<file path="src/rtl/fec_pkg.sv">
// Definitions shared by the FEC arithmetic units (squarer and square-root unit).
// The state codes double as the externally visible state_o values.
package fec_pkg;

  localparam logic [2:0] ST_READY = 3'd0;
  localparam logic [2:0] ST_WORK  = 3'd1;
  localparam logic [2:0] ST_DONE  = 3'd2;

  localparam int unsigned DEFAULT_WIDTH = 32;

  typedef enum logic [2:0] {
    StReady = ST_READY,
    StWork  = ST_WORK,
    StDone  = ST_DONE
  } state_e;

endpackage

</file>
<file path="src/rtl/square_step.sv">
// One combinational shift-add multiplier step, kept separate so an unrolled
// squarer can chain several of these per clock.
module square_step #(
  parameter int unsigned WIDTH = 32
) (
  input  logic [2*WIDTH-1:0] mcand,
  input  logic [WIDTH-1:0]   mplier,
  input  logic [2*WIDTH-1:0] acc,
  output logic [2*WIDTH-1:0] mcand_nxt,
  output logic [WIDTH-1:0]   mplier_nxt,
  output logic [2*WIDTH-1:0] acc_nxt
);

  always_comb begin
    // The sum never overflows because x*x < 2**(2*WIDTH).
    acc_nxt    = mplier[0] ? (acc + mcand) : acc;
    mcand_nxt  = mcand << 1;
    mplier_nxt = mplier >> 1;
  end

endmodule

</file>
<file path="src/rtl/square.sv">
// Iterative unsigned squarer: y = x*x, one multiplier bit retired per clock,
// fixed latency of WIDTH cycles from the accepting edge to a valid result.
module square
  import fec_pkg::*;
#(
  parameter int unsigned WIDTH = DEFAULT_WIDTH
) (
  input  logic               clk_i,
  input  logic               rst_i,
  input  logic               start_i,
  input  logic [WIDTH-1:0]   x_bi,
  output logic [2*WIDTH-1:0] y_bo,
  output logic [2:0]         state_o
);

  localparam int unsigned CntW = $clog2(WIDTH + 1);
  localparam logic [CntW-1:0] LastCnt = CntW'(WIDTH - 1);

  state_e              state_q;
  logic [2*WIDTH-1:0]  mcand_q;
  logic [WIDTH-1:0]    mplier_q;
  logic [2*WIDTH-1:0]  acc_q;
  logic [CntW-1:0]     cnt_q;

  logic [2*WIDTH-1:0]  mcand_nxt;
  logic [WIDTH-1:0]    mplier_nxt;
  logic [2*WIDTH-1:0]  acc_nxt;

  square_step #(
    .WIDTH (WIDTH)
  ) u_step (
    .mcand      (mcand_q),
    .mplier     (mplier_q),
    .acc        (acc_q),
    .mcand_nxt  (mcand_nxt),
    .mplier_nxt (mplier_nxt),
    .acc_nxt    (acc_nxt)
  );

  always_ff @(posedge clk_i) begin
    if (rst_i) begin
      state_q  <= StReady;
      state_o  <= ST_READY;
      y_bo     <= '0;
      mcand_q  <= '0;
      mplier_q <= '0;
      acc_q    <= '0;
      cnt_q    <= '0;
    end else begin
      case (state_q)
        // DONE re-accepts like READY so back-to-back operations skip READY.
        StReady, StDone: begin
          if (start_i) begin
            mcand_q  <= {{WIDTH{1'b0}}, x_bi};
            mplier_q <= x_bi;
            acc_q    <= '0;
            cnt_q    <= '0;
            state_q  <= StWork;
            state_o  <= ST_WORK;
          end
        end
        StWork: begin
          mcand_q  <= mcand_nxt;
          mplier_q <= mplier_nxt;
          acc_q    <= acc_nxt;
          cnt_q    <= cnt_q + CntW'(1);
          if (cnt_q == LastCnt) begin
            y_bo    <= acc_nxt;
            state_q <= StDone;
            state_o <= ST_DONE;
          end
        end
        default: begin
          state_q <= StReady;
          state_o <= ST_READY;
        end
      endcase
    end
  end

endmodule

</file>
<file path="config.mk">
export PLATFORM = asap7
export DESIGN_NAME = square
export DESIGN_NICKNAME = d
export VERILOG_FILES = /design/src/rtl/fec_pkg.sv /design/src/rtl/square_step.sv /design/src/rtl/square.sv
export SDC_FILE = /design/constraint.sdc
export NUM_CORES = 1
export LEC_CHECK = 0
export BUFFER_PORTS_ARGS = -buffer_cell BUFx2_ASAP7_75t_R
export CAP_MARGIN = 0
export CORE_MARGIN = 1
export CORE_UTILIZATION = 55
export CORNER = BC
export CTS_CLUSTER_DIAMETER = 25
export DETAILED_ROUTE_END_ITERATION = 8
export GPL_TIMING_DRIVEN = 0
export PLACE_DENSITY = 0.75
export SLEW_MARGIN = 20
export SYNTH_ARGS = -nofsm -noshare
export SYNTH_HDL_FRONTEND = slang
export SYNTH_SLANG_ARGS = --single-unit
</file>
<file path="constraint.sdc">
# times in ps, capacitances in fF
create_clock -name clk_i -period 470 [get_ports clk_i]
set_input_delay 70.5 -clock clk_i [delete_from_list [all_inputs] [get_ports clk_i]]
set_output_delay 70.5 -clock clk_i [all_outputs]
set_load 3 [all_outputs]
</file>
Word level (Yosys, flattened, before mapping)
Index checks and enable logic that the tools add are counted.

word-level totals
  input bits = 35
  output and inout port bits = 67
  bits in latches = 0
  memory bits (read-only) = 0
  RAM bits = 0
  bits in registers = 233
  memories kept = 0
  word-level logic and storage cells = 31

operators by class
  reduce and logical (&&, ||, !) cells = 6
  mux-type cells = 12
  shifts and indexed selects = 0
  equal/unequal tests = 5
  $lt $le $gt $ge = 0
  bitwise logic cells = 0
  multipliers = 0
  divide/modulo/power cells = 0
  $add $sub $neg = 2

operators by type and width
  operator               number
  $pmux W64 S2           2
  $mux W64               3
  $add A64 B64 Y64       1
  $pmux W32 S2           1
  $mux W32               1
  $pmux W6 S2            1
  $add A6 B1 Y6 const B  1
  $eq A6 B5 Y1 const B   1
  $mux W3                2
  $mux W6                1
  $pmux W3 S2            1
  $reduce_and A2 Y1      3
  $ne A2 B2 Y1 const B   2
  $eq A3 B1 Y1 const B   1
  $eq A3 B2 Y1 const B   1
  $logic_not A3 Y1       1
  $reduce_bool A2 Y1     1
  $reduce_or A2 Y1       1

Longest topological paths before layout
Gate-level depths: netlist of the first run.

  depth after elaboration = 4
  mapped depth = 12
  depth with buffers taken out = 12

By module
A second synthesis of the first run with hierarchy kept.

unflattened totals
  cells, all modules = 2197
  area total of the unflattened synthesis = 256.914 um2

modules (own cells, without submodules)
  module       area each (um2)  instances  cells an instance  seq. area each (um2)
  square       143.948          1          1149               67.651
  square_step  112.966          1          1048               0.000

Worst setup path after synthesis of the first run
OpenSTA, ideal clock, no wires.

  path kind = flip-flop to flip-flop
  start = register mcand_q[0]
  end = register y_bo[50]
  cell stages (with the launch flop) = 13
  required time = 460.8 ps
  library setup time = 9.2 ps
  period minus slack after synthesis = 340.8 ps
  arrival = 331.6 ps
  setup slack = 129.2 ps
  buffers on the path = 0
  cells stage by stage = DFFHQNx1 -> NOR2x1 -> FAx1 -> OA211x2 -> OR5x1 -> AOI21x1 -> OA211x2 -> AO21x2 -> AO221x1 -> AOI221x1 -> XNOR2x1 -> OR3x1 -> AO32x1

between the ends
  cells in the longest elaborated chain, start to end = 2

ends and longest elaborated chain
  element                   RTL line           source
  start: declaration        square.sv:20       logic [2*WIDTH-1:0] mcand_q;
  start signal: assignment  square.sv:54       mcand_q <= {{WIDTH{1'b0}}, x_bi};
  start signal: assignment  square.sv:63       mcand_q <= mcand_nxt;
  $add A64 B64 Y64          square_step.sv:16  acc_nxt = mplier[0] ? (acc + mcand) : acc;
  $mux W64                  square_step.sv:16
  end signal: assignment    square.sv:68       y_bo <= acc_nxt;
  end: declaration          square.sv:12       output logic [2*WIDTH-1:0] y_bo,

No other way between the ends.
A chain may end at the register's enable or synchronous reset.

Final worst setup path of the first run
  start = register mcand_q[0]
  end = register acc_q[54]

between the ends
  cells in the longest elaborated chain, start to end = 3

ends and longest elaborated chain
  element                 RTL line           source
  $add A64 B64 Y64        square_step.sv:16
  $mux W64                square_step.sv:16
  $pmux W64 S2            square.sv:50       case (state_q)
  end signal: assignment  square.sv:65       acc_q <= acc_nxt;
  end: declaration        square.sv:22       logic [2*WIDTH-1:0] acc_q;

No other way between the ends.

==> results of run 1 <==
-- worst register-to-register path: cells and delay by family (launching register included) --
kind                     cells  stage delay (ps)
adder cells (fa/ha/maj)      1               26
AO/OA/AOI/OAI                7              208
flip-flops                   1               54
XOR/XNOR                     1               23
AND/OR/NAND/NOR              3               73
-- cell type report --
| cell class | count | area share [%] |
|---|---|---|
| clock buffer | 20 | 1.78 |
| sequential | 232 | 24.0 |
| timing repair buffer | 100 | 2.58 |
| tap | 160 | 1.65 |
| multi-input combinational | 1593 | 61.7 |
| tie | 1 | 0.0155 |
| clock inverter | 5 | 0.341 |
| inverter | 188 | 2.91 |
| buffer | 192 | 5.03 |
-- worst paths after layout --
check,start,end,slack [ps]
worst max register to register,mcand_q[0],acc_q[54],83
worst max-delay path,mcand_q[0],acc_q[54],83
worst min-delay path,start_i,state_q[1],26
worst min register to register,y_bo[51],y_bo[51],48
-- state kept, by name, summed over array words and instances, names as in the netlist --
signal    cells
acc_q        64
cnt_q         6
mcand_q      64
mplier_q     32
state_q       2
y_bo         64
-- synth_stat cells, types with 9 or more instances --
cell      number  area (sq um)
AND2x2       161          14.1
AND3x1        75          6.56
AND4x1        80          8.16
AND5x1        14          1.63
AO21x1        77          6.74
AO221x1       37          5.39
AO32x1        49          5.72
AOI211x1      17          2.97
AOI21x1       32          3.73
BUFx2        188          13.7
DFFHQNx1     232          67.7
INVx1        188          8.22
MAJx2         30          3.94
NAND2x1      140          12.2
NOR2x1       159          13.9
OA211x2       43          5.02
OA21x2       196          20.0
OA22x2         9          1.31
OAI21x1       47          5.48
OAI22x1       39          5.69
OR2x2         55          4.81
OR3x1         92          8.05
OR4x1         14          1.43
OR5x1         12          1.40
XNOR2x2       78          12.5
XOR2x2        77          12.3
-- metal layers --
layer	global-route usage [%]	vias to the layer above	share of wire [%]
M4	3.40	208	12
M6	0	0	0
M5	4.08	2	4.6
M2	32.7	11600	34
M1	-	7882	-
M3	31.1	1601	49
M7	0	-	0
-- power groups by stage --
stage | Sequential (uW) | Combinational, uW | Clock (uW)
floorplan | 800 | 224 | 0
global placement | 801 | 268 | 0
detailed placement | 802 | 269 | 0
CTS | 778 | 270 | 599
global route | 777 | 281 | 621
finish | 777 | 273 | 598
-- metrics by stage --
| stage | util (%) | cells | power (uW) | area, sq um | worst slack [ps] |
|---|---|---|---|---|---|
| 6_report | 59.8 | 2491 | 1650 | 282 | 82.7 |
| 5_1_grt | 59.8 | 2491 | 1680 | 282 | 75.1 |
| 3_3_place_gp | 58.5 | 2466 | 1070 | 276 | 89.6 |
| 3_5_place_dp | 58.5 | 2466 | 1070 | 276 | 87.7 |
| 4_1_cts | 59.8 | 2491 | 1650 | 282 | 87.9 |
| 2_1_floorplan | - | 2206 | 1020 | 264 | 129 |
-- cells by family after synthesis --
family	share of synthesized area (%)
fa+ha+maj	1.57
simple gates	28.1
buf+inv	8.48
compound gates	26.7
xor+xnor	9.54
flops	25.6
other cells	0.0165
==> flow_summary.yaml, run 1 <==
pwr:
  p_sw_uw: 467
  p_int_uw: 1180
  pwr-share-seq_pct: 47.2
  switching_share_pct: 28.4
  comb_power_share_pct: 16.6
  pwr-share-clk_pct: 36.3
  leakage_uw: 0.198
  peakVddDrop_uv: 4860
  cellPowerDensity_nw_per_um2: 5840
logic_synthesis:
  syn_inst: 2206
  mappedNetlistArea_sq_um: 264
  synth_area_per_cell_sq_um: 0.120
  async_reset_ff_share_pct: 0
  synth_cell_types: 45
  synth_nets: 2242
  synth_flop_cell: "DFFHQNx1"
  ys_warn_count: 1
  synth_seq_area_share_pct: 25.6
  ys_seq_elements: 232
finish:
  mostFrequentLayoutCell: "BUFx2"
  layout-drive-gt1-share_pct: 42.7
  nFillCells: 2537
  area.growth.synth_to_final_pct: 6.79
  diodes: 0
  ff_latch_area_sq_um: 67.7
  multiInputGateArea_sq_um: 174
  layout_common_cells: "BUFx2, DFFHQNx1, OA21x2"
  final_nets: 2359
critical_path:
  worst_r2r_path_depth: 12
  critical-path-top-delay-family: "compound AO/OA/AOI/OAI gates"
  path_depth: 12
  cp_num_buf_inv: 0
  cp_common_cell: "OA211x2"
  cpMaxStageDelayCell: "DFFHQNx1"
  critPathKind: "flop to flop"
  worst-path-max-fanout: 8
  required_ps: 532
  crit_arrival_ps: 449
  path_cells: "NOR2x1 > FAx1 > OA211x2 > OR5x1 > AOI21x1 > OA211x2 > OA31x2 > NOR2x1 > OA211x2 > XNOR2x1 > OA211x2 > AO221x1"
  crit_path_end_kind: "flop"
  max_stage_delay_ps: 54
  worstSetupStartpointType: "flop"
clock_tree:
  ctsRootBufferMaster: "BUFx8"
  clk_latency_ps: 70
  numCtsBuffers: 15
  cts.sink_count: 232
  cts_setup_buffers: 0
  cts_tree: "done"
  cts_hold_buf: 0
  clkTransAtPathRegs_ps: 14
  cts_resized: 0
  htree_levels: 1
  cts_buffer_depth: 3
sta:
  tightest_slew_ps: 85.0
  relSlewSlack_pct: 73.4
  setup_viol: 0
  fin_crit_sh_pct: 82.4
  fmax_mhz: 2580
  rsz0062_at_grt: "no"
  timing.hold.ws_ps: 26.4
  fin_skew_ps: 8.94
  slew_violations: 0
  hold_violations: 0
  finalCriticalPeriod_ps: 387
  setup_tns_ps: 0
global_route:
  grt_use_total_pct: 14.7
  grt_remaining_overflow: 0
  grt_pass1_wl_mm: 10.4
  grt_max_degree: 24
  grt_pass1_vias: 18500
route:
  vias: 21300
  viasPerCell: 8.53
  drt_wl_total_mm: 7.14
  dr.pass1.iters: 4
  drtIter0Drc: 535
  wl_m4_um: 855
  wl_m3_mm: 3.51
  wl_per_cell_um: 2.87
  ant_nets: 0
  drc: 0
  wl_m2_mm: 2.44
status:
  status: "completed"
worst_hold_path:
  hp-class: "input pin to flop"
  min_delay_path_depth: 3
placement:
  dp_hpwl_mm: 5.60
  port_buffers: 100
  gp_congestion: 0.654
die:
  dieArea_sq_um: 572
  fp.dieH_um: 23.9
  start_util_pct: 56.0
  die_w_um: 23.9
  num_rows: 80
  core_area_sq_um: 472
  boundaryPins: 102
flow_run:
  drv_cap: 0
Note: power is estimated with default switching activity, not from simulation.
==> run 2: changes to the inputs <==
Settings changed: PLACE_DENSITY 0.75 to 0.78.
Clock period 470 ps to 330 ps, I/O delays scaled along.
==> run 2 against run 1 <==
The flow now finishes with violations (negative setup slack). Power rose by 48%. Wire length down 0.22%. Die area unchanged. Largest cell class unchanged. Core utilization is 0.75 points higher. Critical path type unchanged. First-iteration DRC count grew 7.3%. Worst setup slack lost 99 ps. Maximum frequency increased by 12%. Register-to-register slack got worse by 99 ps. Combinational power grew 44%. Global-route usage barely moved. Critical endpoint is now y_bo[50].
==> flow_summary.yaml, run 2 (synthesized netlist as in run 1, its figures left out) <==
finish:
  mostFrequentLayoutCell: "BUFx2"
  nFillCells: 2445
  multiInputGateArea_sq_um: 174
  layout-drive-gt1-share_pct: 43.5
  layout_common_cells: "BUFx2, DFFHQNx1, OA21x2"
  diodes: 0
  postLayoutCellArea_sq_um: 286
  final_nets: 2384
  ff_latch_area_sq_um: 67.7
  reg.largest.list: "acc_q x64, mcand_q x64, y_bo x64"
  area.growth.synth_to_final_pct: 8.13
  final_util_pct: 60.5
clock_tree:
  htree_levels: 1
  clk_latency_ps: 68
  cts_tree: "done"
  cts_buffer_depth: 3
  cts_hold_buf: 0
  ctsRootBufferMaster: "BUFx8"
  cts.sink_count: 232
  numCtsBuffers: 15
  clkTransAtPathRegs_ps: 14
global_route:
  grt_pass1_vias: 19100
  grt_use_total_pct: 14.7
  grt_max_degree: 26
  grt_remaining_overflow: 0
  grt_pass1_wl_mm: 10.5
sta:
  fin_ws_ps: -16.0
  setup_viol: 31
  hold_violations: 0
  tightest_slew_ps: 81.1
  slew_violations: 0
  fin_skew_ps: 7.15
  rsz0062_at_grt: "yes"
  fmax_mhz: 2890
  finalCriticalPeriod_ps: 346
  relSlewSlack_pct: 74.6
  fin_crit_sh_pct: 105
die:
  num_rows: 80
  dieArea_sq_um: 572
  boundaryPins: 102
  start_util_pct: 56.0
  die_w_um: 23.9
  core_area_sq_um: 472
  fp.dieH_um: 23.9
critical_path:
  worst-path-max-fanout: 4
  critPathKind: "flop to flop"
  required_ps: 391
  crit_path_end_kind: "flop"
  worst_r2r_path_depth: 12
  worstSetupStartpointType: "flop"
  r2r_end: "y_bo[50]"
  reg2reg_slack_ps: -16
  crit_arrival_ps: 407
  r2r-start: "mcand_q[0]"
status:
  status: "complete, but fails checks"
  violations: "negative setup slack"
route:
  vias: 21200
  ant_nets: 0
  drc: 0
  viasPerCell: 8.44
  drt_wl_total_mm: 7.12
  wl_per_cell_um: 2.83
  wl_m2_mm: 2.35
  drtIter0Drc: 574
  dr.pass1.iters: 4
  wl_m3_mm: 3.58
  wl_m4_um: 897
worst_hold_path:
  min_delay_path_depth: 3
  min_to: "state_q[1]"
  hp-start: "start_i"
  hp-class: "input pin to flop"
placement:
  place_area_sq_um: 276
  dp_hpwl_mm: 5.60
  gp_congestion: 0.639
  port_buffers: 100
pwr:
  leakage_uw: 0.202
  peakVddDrop_uv: 6320
  cellPowerDensity_nw_per_um2: 8520
flow_run:
  drv_cap: 0
==> run 2: cell count changes in the layout (fill, tap and decap cells not counted), sizes merged <==
| cell | before | now |
|---|---|---|
| BUF | 312 | 337 |
==> run 2: worst max path at each step <==
stage / slack (ps) / from / to
2_1_floorplan: -6 / mcand_q[0] / y_bo[50]
3_3_place_gp: -48 / mcand_q[0] / y_bo[54]
3_5_place_dp: -51 / mcand_q[0] / y_bo[54]
4_1_cts: -16 / mcand_q[0] / y_bo[50]
5_1_grt: -23 / mcand_q[0] / y_bo[50]
6_report: -16 / mcand_q[0] / y_bo[50]
==> run 2: cell type report <==
class | instances | area share [%]
Clock inverter | 5 | 0.429
Buffer | 192 | 5.00
Inverter | 188 | 2.88
Clock buffer | 20 | 1.97
Sequential cell | 232 | 23.7
Multi-Input combinational cell | 1593 | 61.0
Tap cell | 160 | 1.63
Tie cell | 1 | 0.0153
Timing Repair Buffer | 125 | 3.36
==> run 2: metrics by stage <==
stage | power, uW | cells | hold slack (ps) | setup TNS, ps | setup WS, ps
after floorplan | 1460 | 2206 | 44.5 | -16.0 | -5.91
after global placement | 1520 | 2466 | 46.4 | -1036 | -48.3
after detailed placement | 1520 | 2466 | 46.6 | -1153 | -50.7
after CTS | 2430 | 2506 | 3.82 | -167 | -15.5
after global routing | 2480 | 2516 | 3.54 | -485 | -22.8
final | 2430 | 2516 | 7.48 | -223 | -16.0
==> run 2: per-layer routing <==
| metal | share of wire (%) | up-vias | GRT usage, % |
|---|---|---|---|
| M6 | 0.084 | 0 | 0 |
| M4 | 13 | 196 | 3.53 |
| M1 | - | 7931 | - |
| M2 | 33 | 11400 | 32.1 |
| M7 | 0 | - | 0 |
| M3 | 50 | 1702 | 31.7 |
| M5 | 4.0 | 2 | 3.64 |
==> run 2: where the power goes <==
part / switching [uW] / total, uW / internal [uW]
clock network: 435 / 937 / 503
logic: 233 / 392 / 158
registers: 14.8 / 1100 / 1090
==> run 2: critical path, cell delays in order (launching register included) <==
cell,delay (ps)
DFFHQNx2,46
NOR2x1,14
FAx1,22
OA211x2,37
OR5x1,33
AOI21x1,21
OA211x2,26
AO21x2,18
AO221x1,24
AOI221x1,27
XNOR2x1,25
OR3x1,22
AO32x1,20
==> run 2: timing repair <==
item                                    CTS  global route
pin swaps                                40            37
setup buffers                            15            10
endpoints found under the setup margin   50            54
gates resized for setup                   7             9
